### src/rtl/mux_pkg.sv
// Shared definitions for the round-robin 2:1 mux arbiter.
package mux_pkg;

  // Arbiter FSM encodings; code 2'd3 is unused and recovers to idle.
  typedef enum logic [1:0] {
    ST_IDLE = 2'd0,
    ST_G0   = 2'd1,
    ST_G1   = 2'd2
  } state_t;

  // Default cap on consecutive grant cycles while the other source waits.
  localparam int MAX_BURST_DEF = 4;

  // Burst counter width; never narrower than one bit.
  function automatic int cnt_width(input int max_burst);
    return (max_burst > 1) ? $clog2(max_burst) : 1;
  endfunction

endpackage

### src/rtl/mux_comportamental.sv
// Behavioural 1-bit 2:1 mux; sel = 1 picks D[1].
module mux_comportamental (
  input  logic [1:0] D,
  input  logic       sel,
  output logic       y
);

  // Pure select, no state.
  always_comb y = D[sel];

endmodule

### src/rtl/mux_arbiter.sv
// Two-source round-robin arbiter that owns the 2:1 mux select and
// registers the selected bit with a valid flag. Grants are bounded to
// MAX_BURST cycles while the other source is waiting.
module mux_arbiter
  import mux_pkg::*;
#(
  parameter int MAX_BURST = MAX_BURST_DEF
) (
  input  logic       clk,
  input  logic       rst,
  input  logic [1:0] req,
  input  logic [1:0] D,
  output logic [1:0] gnt,
  output logic       sel,
  output logic       y,
  output logic       y_valid
);

  localparam int             CW      = cnt_width(MAX_BURST);
  localparam logic [CW-1:0]  CNT_MAX = CW'(MAX_BURST - 1);

  state_t          state, state_nx;
  logic            last;      // most recently granted source
  logic [CW-1:0]   cnt;       // cycles the current grant has been held
  logic            burst_end; // current owner has used its full burst
  logic            enter;     // moving into a grant state this edge
  logic            mux_y;

  assign burst_end = (cnt == CNT_MAX);
  assign enter     = (state_nx != state) && (state_nx != ST_IDLE);

  // Next-state: round-robin on ties, release on drop, forced handover on burst end.
  always_comb begin
    state_nx = ST_IDLE;
    case (state)
      ST_IDLE: begin
        case (req)
          2'b01:   state_nx = ST_G0;
          2'b10:   state_nx = ST_G1;
          2'b11:   state_nx = last ? ST_G0 : ST_G1;
          default: state_nx = ST_IDLE;
        endcase
      end
      ST_G0: begin
        if (!req[0])                 state_nx = req[1] ? ST_G1 : ST_IDLE;
        else if (req[1] && burst_end) state_nx = ST_G1;
        else                         state_nx = ST_G0;
      end
      ST_G1: begin
        if (!req[1])                 state_nx = req[0] ? ST_G0 : ST_IDLE;
        else if (req[0] && burst_end) state_nx = ST_G0;
        else                         state_nx = ST_G1;
      end
      default: state_nx = ST_IDLE;
    endcase
  end

  // State register plus grant/select/pointer/counter bookkeeping.
  // gnt and sel are loaded from the next state so they always match the
  // registered state; sel is left alone in idle so the mux keeps its path.
  always_ff @(posedge clk) begin
    if (rst) begin
      state <= ST_IDLE;
      gnt   <= 2'b00;
      sel   <= 1'b0;
      last  <= 1'b1;
      cnt   <= '0;
    end else begin
      state <= state_nx;
      case (state_nx)
        ST_G0: begin
          gnt <= 2'b01;
          sel <= 1'b0;
        end
        ST_G1: begin
          gnt <= 2'b10;
          sel <= 1'b1;
        end
        default: gnt <= 2'b00;
      endcase
      if (enter) begin
        last <= (state_nx == ST_G1);
        cnt  <= '0;
      end else if (state_nx != ST_IDLE && !burst_end) begin
        // Saturate so a late request from the other side switches at once.
        cnt <= cnt + 1'b1;
      end
    end
  end

  mux_comportamental u_mux (
    .D   (D),
    .sel (sel),
    .y   (mux_y)
  );

  // Output stage: y tracks the mux unconditionally; y_valid marks granted beats.
  always_ff @(posedge clk) begin
    if (rst) begin
      y       <= 1'b0;
      y_valid <= 1'b0;
    end else begin
      y       <= mux_y;
      y_valid <= |gnt;
    end
  end

endmodule

### config.mk
export PLATFORM = ihp-sg13g2
export DESIGN_NAME = mux_arbiter
export DESIGN_NICKNAME = d
export VERILOG_FILES = /design/src/rtl/mux_pkg.sv /design/src/rtl/mux_comportamental.sv /design/src/rtl/mux_arbiter.sv
export SDC_FILE = /design/constraint.sdc
export NUM_CORES = 1
export LEC_CHECK = 0
export BUFFER_PORTS_ARGS = -buffer_cell sg13g2_buf_1
export CAP_MARGIN = 30
export CORE_AREA = 20 20 83 86
export CTS_CLUSTER_DIAMETER = 200
export DETAILED_ROUTE_END_ITERATION = 8
export DIE_AREA = 0 0 103 106
export GPL_TIMING_DRIVEN = 0
export SYNTH_ARGS = -nofsm -noshare
export SYNTH_HDL_FRONTEND = slang
export SYNTH_SLANG_ARGS = --single-unit
### constraint.sdc
create_clock -name clk -period 0.8 [get_ports clk]
set_input_delay 0.16 -clock clk [delete_from_list [all_inputs] [get_ports clk]]
set_output_delay 0.16 -clock clk [all_outputs]
set_load 0.02 [all_outputs]
==> qor.log, run 1 <==
INFO  floorplan      tapCellCount=0
INFO  finish         post_route_cells_drive_above_1_share=18.89%
INFO  timing         grt_setup_unrepaired=yes
INFO  logic_synthesis synth_top_area_cell=sg13g2_dfrbpq_1
INFO  worst_setup_path timing.critical_path.fanout_max=5
INFO  logic_synthesis yosys.cell_count.top_type=sg13g2_dfrbpq_1
INFO  cts            cts_max_level=1
INFO  worst_setup_path critPathLaunchType=register
INFO  worst_setup_path cp-end-kind=register
INFO  placed_design  routabilityCongestion=0.5070
INFO  worst_setup_path r2r-end=sel
INFO  timing         fraction_of_the_cycle_the_final_worst_path_needs=111.9%
INFO  cts            numClockSinks=10
INFO  timing         finalSetupViolations=6
INFO  worst_setup_path critPathKind=reg2reg
INFO  floorplan      core.rowCount=16
INFO  detailed_routing route.final.wire_length=1.986mm
INFO  finish         final_area=1243squm
INFO  floorplan      die_x=103um
INFO  detailed_routing first_pass_iters=4
INFO  global_route   grt_max_degree=9
INFO  global_route   grt_pass1_wl=3.175mm
INFO  logic_synthesis synth.yosys.warnings=1
INFO  detailed_routing drt_iter0_markers=61
INFO  detailed_routing vias_per_cell=5.467
INFO  cts            root_buffer=sg13g2_buf_2
INFO  worst_setup_path cp-startpoint=state[0]
INFO  worst_setup_path critical_path_buf_inv_count=1
INFO  cts            cts_tree=done
INFO  floorplan      coreArea=3774squm
INFO  placed_design  post-dp-hpwl=1.323mm
INFO  timing         max_slew_margin=93.22%
INFO  power_and_ir_drop vdd_ir_drop_max=0.003197V
INFO  worst_setup_path worst_path_largest_cell_delay=210ps
INFO  cts            tritoncts.num_buffers=3
INFO  logic_synthesis synth.cell_area=968.9squm
INFO  global_route   antenna_found_initial=0
INFO  worst_setup_path r2r_slack=-90ps
INFO  placed_design  io_buffers=10
INFO  finish         antenna-diode-count=0
INFO  detailed_routing route.antenna.remaining_nets=0
INFO  floorplan      die_area=10920squm
INFO  logic_synthesis syn-instance-count=56
INFO  floorplan      io_pins=11
INFO  timing         tightestPinTransition=169.9ps
INFO  worst_setup_path worstPathArrival=940ps
INFO  floorplan      die-height=106um
INFO  global_route   grt-ovfl-total=0
INFO  cts            cts.clk_slew.worst_paths=60ps
INFO  detailed_routing wl_per_cell=22.07um
INFO  placed_design  dp_worst_setup_slack=-246.8ps
INFO  worst_setup_path r2r_cells=5
INFO  worst_setup_path crit_end=sel
INFO  hold_path      worst_hold_path_type=in2reg
INFO  worst_setup_path critical_path_stages=5
INFO  timing         fin_skew=2.515ps
INFO  timing         slew_violations=0
INFO  timing         layout_setup_ws=-94.94ps
INFO  logic_synthesis netlist.area_leader.share=50.56%
INFO  flow_run       cap_viol_max_count=0
INFO  logic_synthesis synth-seq-cells=10
INFO  timing         clock.fmax=1.117GHz
INFO  worst_setup_path r2r_start=state[0]
INFO  outcome        status=complete, but fails checks
INFO  detailed_routing detail_route.drc_violations=0
INFO  global_route   globalRouteTotalUtil=2.717%
INFO  timing         hold_fails_final_rpt=0
INFO  logic_synthesis synth.avg_cell_area=17.30squm
INFO  timing         drv_fanout=0
INFO  global_route   first_global_vias=536
INFO  hold_path      timing.hold.worst_path_depth=3
INFO  logic_synthesis ys_dominant_reg_cell=sg13g2_dfrbpq_1
INFO  worst_setup_path cpMaxStageDelayCell=sg13g2_dfrbpq_2
INFO  logic_synthesis post_synth_main_area_contributors=sg13g2_dfrbpq_1 51%, sg13g2_nand3_1 6.6%, sg13g2_a221oi_1 6.0%
INFO  logic_synthesis synth_commonest_cells=10 x sg13g2_dfrbpq_1, 7 x sg13g2_nand3_1, 7 x sg13g2_nor2_1, 4 x sg13g2_a221oi_1, 4 x sg13g2_nor2b_1
INFO  power_and_ir_drop powerDensity=858.7nW/um^2
INFO  logic_synthesis synth_sequential_area_ratio=50.56%
INFO  timing         finalWorstPathRequiredPeriod=894.9ps
INFO  logic_synthesis yosys.cell_types.count=20
INFO  floorplan      start_util=25.67%
INFO  worst_setup_path data_required_time_of_the_worst_path=850ps
INFO  cts            clock_tree.buffer_depth=2
INFO  cts            clock_latency_of_the_later_clocked_register_in_the_worst_skew_pair=160ps
INFO  finish         syn2layout_area_growth=28.28%
INFO  placed_design  placed_area=1121squm
INFO  finish         finalNetCount=98
INFO  worst_setup_path cp_top_family=compound AO/OA/AOI/OAI gates
INFO  worst_setup_path path_cells=buf_8 > nor2_2 > a221oi_1 > nand3_1 > a21o_1
INFO  detailed_routing num_vias=492
INFO  power_and_ir_drop power.static_leakage=0.1605uW
INFO  outcome        failing_checks=setup timing
cells in the final DEF (no fill, tap or decap):
| cell type | instances |
|---|---|
| sg13g2_nand3b_1 | 2 |
| sg13g2_and2_1 | 1 |
| sg13g2_mux2_2 | 1 |
| sg13g2_a21oi_1 | 2 |
| sg13g2_nand4_1 | 3 |
| sg13g2_tiehi | 10 |
| sg13g2_a221oi_1 | 4 |
| sg13g2_nor2b_2 | 1 |
| sg13g2_nor2_1 | 6 |
| sg13g2_nor2b_1 | 3 |
| sg13g2_a22oi_1 | 1 |
| sg13g2_nand2b_1 | 2 |
| sg13g2_nor2_2 | 1 |
| sg13g2_nand2_2 | 1 |
| sg13g2_mux2_1 | 1 |
| sg13g2_buf_1 | 19 |
| sg13g2_dfrbpq_1 | 5 |
| sg13g2_nand3_1 | 7 |
| sg13g2_dfrbpq_2 | 5 |
| sg13g2_inv_1 | 3 |
| sg13g2_buf_2 | 6 |
| sg13g2_a21o_1 | 1 |
| sg13g2_o21ai_1 | 1 |
| sg13g2_buf_8 | 2 |
| sg13g2_nand2_1 | 2 |
worst register-to-register path: stages, from the launching register on:
cell,delay (ps)
sg13g2_dfrbpq_2,210
sg13g2_buf_8,80
sg13g2_nor2_2,30
sg13g2_a221oi_1,150
sg13g2_nand3_1,170
sg13g2_a21o_1,150
registers in the layout, indices dropped and copies added (netlist names):
signal   cells
state        2
last         1
y            1
sel          1
gnt          2
y_valid      1
cnt          2
per-stage QoR:
step	power, uW	hold WS, ps	utilization (%)	instances	TNS, ps
detailed placement	876.7	293.3	29.71	77	-1179
finish	1067	175.5	32.93	90	-340.0
global placement	867.8	283.3	29.33	75	-450.9
CTS	1068	170.8	32.88	90	-327.9
global route	1121	165.5	32.93	90	-760.2
floorplan	833.2	212.7	-	65	0
worst min-delay path by stage:
stage                start      end  slack, ps
global placement    gnt[1]  y_valid        280
finish                D[1]        y        180
floorplan              rst        y        210
detailed placement  gnt[1]  y_valid        290
global route          D[1]        y        170
CTS                   D[1]        y        170
report_power, final:
| part | switching, uW | total, uW | internal, uW |
|---|---|---|---|
| registers | 18.3 | 738 | 719 |
| clock network | 95.4 | 170 | 74.4 |
| logic | 83.3 | 160 | 76.3 |
| total | 197 | 1070 | 870 |
per-layer routing:
layer	wire (um)	GRT usage (%)	vias up	part of all wire (%)
Metal4	40	0	0	2.0
Metal2	1070	7.080	216	54
Metal1	-	-	266	-
Metal5	0	0	-	0
Metal3	875	4.213	10	44
final cells by class:
class	instances	area, sq um
Timing Repair Buffer	24	212.3
Clock buffer	3	27.22
Sequential cell	10	499.0
Multi-Input combinational cell	40	415.5
Fill cell	264	2531
Inverter	3	16.33
Tie cell	10	72.58
what timing repair did:
item                       in CTS  in global routing
pin swaps                       7                  4
resized for setup              13                  1
setup endpoints to repair       8                  7
hold buffers                    0                  0
setup buffers                  12                  0
cells by family after synthesis:
family / after synthesis / synth area share [%]
simple gates: 29 / 26.97
flops: 10 / 50.56
compound gates: 9 / 11.23
buf+inv: 5 / 6.555
mux: 2 / 3.933
other cells: 1 / 0.7491
No activity file was read; power rests on OpenSTA's default activity.
==> run 2, diff against run 1 <==
--- a/config.mk
+++ b/config.mk
@@ -9,9 +9,11 @@
 export CAP_MARGIN = 30
 export CORE_AREA = 20 20 83 86
 export CTS_CLUSTER_DIAMETER = 200
+export CTS_CLUSTER_SIZE = 4
 export DETAILED_ROUTE_END_ITERATION = 8
 export DIE_AREA = 0 0 103 106
 export GPL_TIMING_DRIVEN = 0
+export REMOVE_ABC_BUFFERS = 1
 export SYNTH_ARGS = -nofsm -noshare
 export SYNTH_HDL_FRONTEND = slang
 export SYNTH_SLANG_ARGS = --single-unit
==> qor.log, run 2 (same netlist as run 1, synthesis figures left out) <==
INFO  cts            cts_max_level=1 [unchanged]
INFO  finish         finalNetCount=96 [-2.0%]
INFO  timing         finalWorstPathRequiredPeriod=883.1ps [-11.87 ps]
INFO  hold_path      timing.hold.worst_path_depth=3 [unchanged]
INFO  global_route   grt_pass1_wl=2.728mm [-14%]
INFO  worst_setup_path worst_path_largest_cell_delay=210ps [about the same]
INFO  finish         final-seq-area=499.0squm [unchanged]
INFO  placed_design  placed_area=1074squm [-4.2%]
INFO  finish         final_area=1266squm [+1.9%]
INFO  cts            cts_tree=done
INFO  worst_setup_path cp-startpoint=state[0]
INFO  finish         syn2layout_area_growth=30.71%
INFO  cts            root_buffer=sg13g2_buf_2
INFO  detailed_routing detail_route.wirelength.metal2=1.024mm [-4.3%]
INFO  cts            cts_hold_buffers=0 [unchanged]
INFO  placed_design  post-dp-hpwl=1.249mm [-5.6%]
INFO  flow_run       cap_viol_max_count=0 [unchanged]
INFO  worst_setup_path r2r_start=state[0]
INFO  worst_setup_path data_required_time_of_the_worst_path=840ps [about the same]
INFO  detailed_routing first_pass_iters=4 [unchanged]
INFO  floorplan      core.rowCount=16 [unchanged]
INFO  floorplan      die_x=103um [unchanged]
INFO  finish         post_route_cells_drive_above_1_share=19.32% [+0.43 points]
INFO  timing         finalSetupViolations=7 [+1]
INFO  floorplan      coreArea=3774squm [unchanged]
INFO  global_route   grt-ovfl-total=0 [unchanged]
INFO  worst_setup_path critPathKind=reg2reg
INFO  timing         slew_violations=0 [unchanged]
INFO  floorplan      io_pins=11 [unchanged]
INFO  worst_setup_path critPathLaunchType=register
INFO  worst_setup_path cpMaxStageDelayCell=sg13g2_dfrbpq_2
INFO  timing         tightestPinTransition=177.0ps [+7.063 ps]
INFO  placed_design  io_buffers=10 [unchanged]
INFO  worst_setup_path r2r_slack=-80ps [about the same]
INFO  detailed_routing drt_iter0_markers=61 [unchanged]
INFO  worst_setup_path crit_end=cnt[1]
INFO  finish         fillCellCount=257 [-2.7%]
INFO  worst_setup_path r2r-end=cnt[1]
INFO  finish         layout_commonest_cell=sg13g2_buf_1
INFO  outcome        status=complete, but fails checks
INFO  global_route   globalRouteTotalUtil=2.312% [-0.40 points]
INFO  finish         finish.utilization=33.56% [+0.63 points]
INFO  detailed_routing route.antenna.remaining_nets=0 [unchanged]
INFO  cts            clock_tree.buffer_depth=2 [unchanged]
INFO  timing         fraction_of_the_cycle_the_final_worst_path_needs=110.4% [-1.5 points]
INFO  cts            cts.clk_slew.worst_paths=60ps [about the same]
INFO  floorplan      tapCellCount=0 [unchanged]
INFO  cts            tritoncts.num_buffers=3 [unchanged]
INFO  floorplan      die-height=106um [unchanged]
INFO  timing         max_slew_margin=92.94% [-0.28 points]
INFO  timing         hold_fails_final_rpt=0 [unchanged]
INFO  power_and_ir_drop power.static_leakage=0.1619uW [+0.92%]
INFO  placed_design  place.detailed.instances=75 [-2.6%]
INFO  floorplan      start_util=25.67% [unchanged]
INFO  power_and_ir_drop powerDensity=855.8nW/um^2 [-0.34%]
INFO  power_and_ir_drop total_power=1084uW [+1.6%]
INFO  detailed_routing num_vias=506 [+2.8%]
INFO  finish         biggestRegsByFlops=cnt: 2 flops, gnt: 2 flops, state: 2 flops
INFO  worst_setup_path cp_top_family=simple AND/OR/NAND/NOR gates
INFO  placed_design  routabilityCongestion=0.4842 [-4.5%]
INFO  detailed_routing metal3WireLength=779um [-11%]
INFO  cts            numClockSinks=10 [unchanged]
INFO  detailed_routing detail_route.drc_violations=0 [unchanged]
INFO  finish         non_filler_instance_count_after_layout=88 [-2.2%]
INFO  outcome        failing_checks=setup timing
INFO  cts            clock_latency_of_the_later_clocked_register_in_the_worst_skew_pair=160ps [about the same]
INFO  worst_setup_path path_cells=buf_8 > nor2_2 > nand3b_1 > a221oi_1 > nor2b_1
INFO  finish         antenna-diode-count=0 [unchanged]
INFO  worst_setup_path cp-end-kind=register
INFO  detailed_routing vias_per_cell=5.750 [+5.2%]
INFO  timing         grt_setup_unrepaired=yes
INFO  detailed_routing wl_per_cell=21.18um [-4.0%]
INFO  worst_setup_path r2r_cells=5 [unchanged]
INFO  finish         layout_common_cells=18 x sg13g2_buf_1, 10 x sg13g2_tiehi, 7 x sg13g2_nand3_1
INFO  worst_setup_path critical_path_stages=5 [unchanged]
INFO  detailed_routing route.final.wire_length=1.864mm [-6.1%]
INFO  timing         layout_setup_ws=-83.07ps [+11.87 ps]
INFO  worst_setup_path critical_path_buf_inv_count=1 [unchanged]
INFO  timing         drv_fanout=0 [unchanged]
INFO  global_route   first_global_vias=475 [-11%]
INFO  worst_setup_path worstPathArrival=930ps [about the same]
INFO  detailed_routing metal4_routed_wirelength=60um [+50%]
INFO  timing         fin_skew=2.563ps [+0.04831 ps]
INFO  timing         clock.fmax=1.132GHz [+1.3%]
INFO  power_and_ir_drop vdd_ir_drop_max=0.002245V [-30%]
INFO  global_route   antenna_found_initial=0 [unchanged]
INFO  finish         multiInputGateArea=419.1squm [+0.87%]
INFO  hold_path      worst_hold_path_type=in2reg
INFO  worst_setup_path timing.critical_path.fanout_max=4 [-1]
INFO  floorplan      die_area=10920squm [unchanged]
INFO  timing         hold_ws=170.4ps [-5.024 ps]
INFO  global_route   grt_max_degree=9 [unchanged]
==> run 2: changes by cell type in the layout (fill, tap and decap cells not counted), sizes merged <==
cell  previous run  this run
buf             27        25
==> run 2: cell type report <==
class / count / share of cell area (%)
flip-flops and latches: 10 / 39.40
clock buffers: 3 / 2.149
tie cells: 10 / 5.731
repair buffers: 22 / 18.34
multi-input cells: 40 / 33.09
inverters: 3 / 1.289
==> run 2: power by group <==
part | switching (uW) | total (uW) | internal [uW]
Clock | 101 | 176 | 74.6
Combinational | 83.6 | 170 | 86.5
Sequential | 18.7 | 738 | 719
Total | 204 | 1080 | 880
==> run 2: how the worst min path moves through the flow <==
stage | startpoint | end | slack, ps
after floorplan | rst | y | 210
after global placement | gnt[1] | y_valid | 280
after detailed placement | gnt[1] | y_valid | 290
after CTS | D[1] | y | 170
after global routing | D[1] | y | 170
final | D[1] | y | 170
==> run 2: routing by layer <==
| layer | up-vias | GRT usage [%] | share of wire (%) |
|---|---|---|---|
| Metal4 | 0 | 0 | 3.2 |
| Metal5 | - | 0 | 0 |
| Metal1 | 265 | - | - |
| Metal2 | 227 | 6.253 | 55 |
| Metal3 | 14 | 3.423 | 42 |
==> run 2: what timing repair did <==
| action | CTS | global route |
|---|---|---|
| endpoints found under the setup margin | 6 | 7 |
| setup buffers | 5 | 5 |
| pin swaps | 6 | 7 |
| hold endpoints to repair | 0 | 0 |
| resized for setup | 12 | 3 |
==> run 2: tightest hold or removal path, cell delays in order <==
cell and delay [ps]:
sg13g2_buf_1 50, sg13g2_nand2_1 40, sg13g2_a21oi_1 50
==> run 2: stage by stage <==
stage / setup TNS, ps / setup slack, ps
floorplan: -3.905 / -3.905
global placement: -546.8 / -130.8
detailed placement: -870.2 / -225.5
CTS: -364.0 / -90.27
global route: -687.7 / -135.0
finish: -364.3 / -83.07
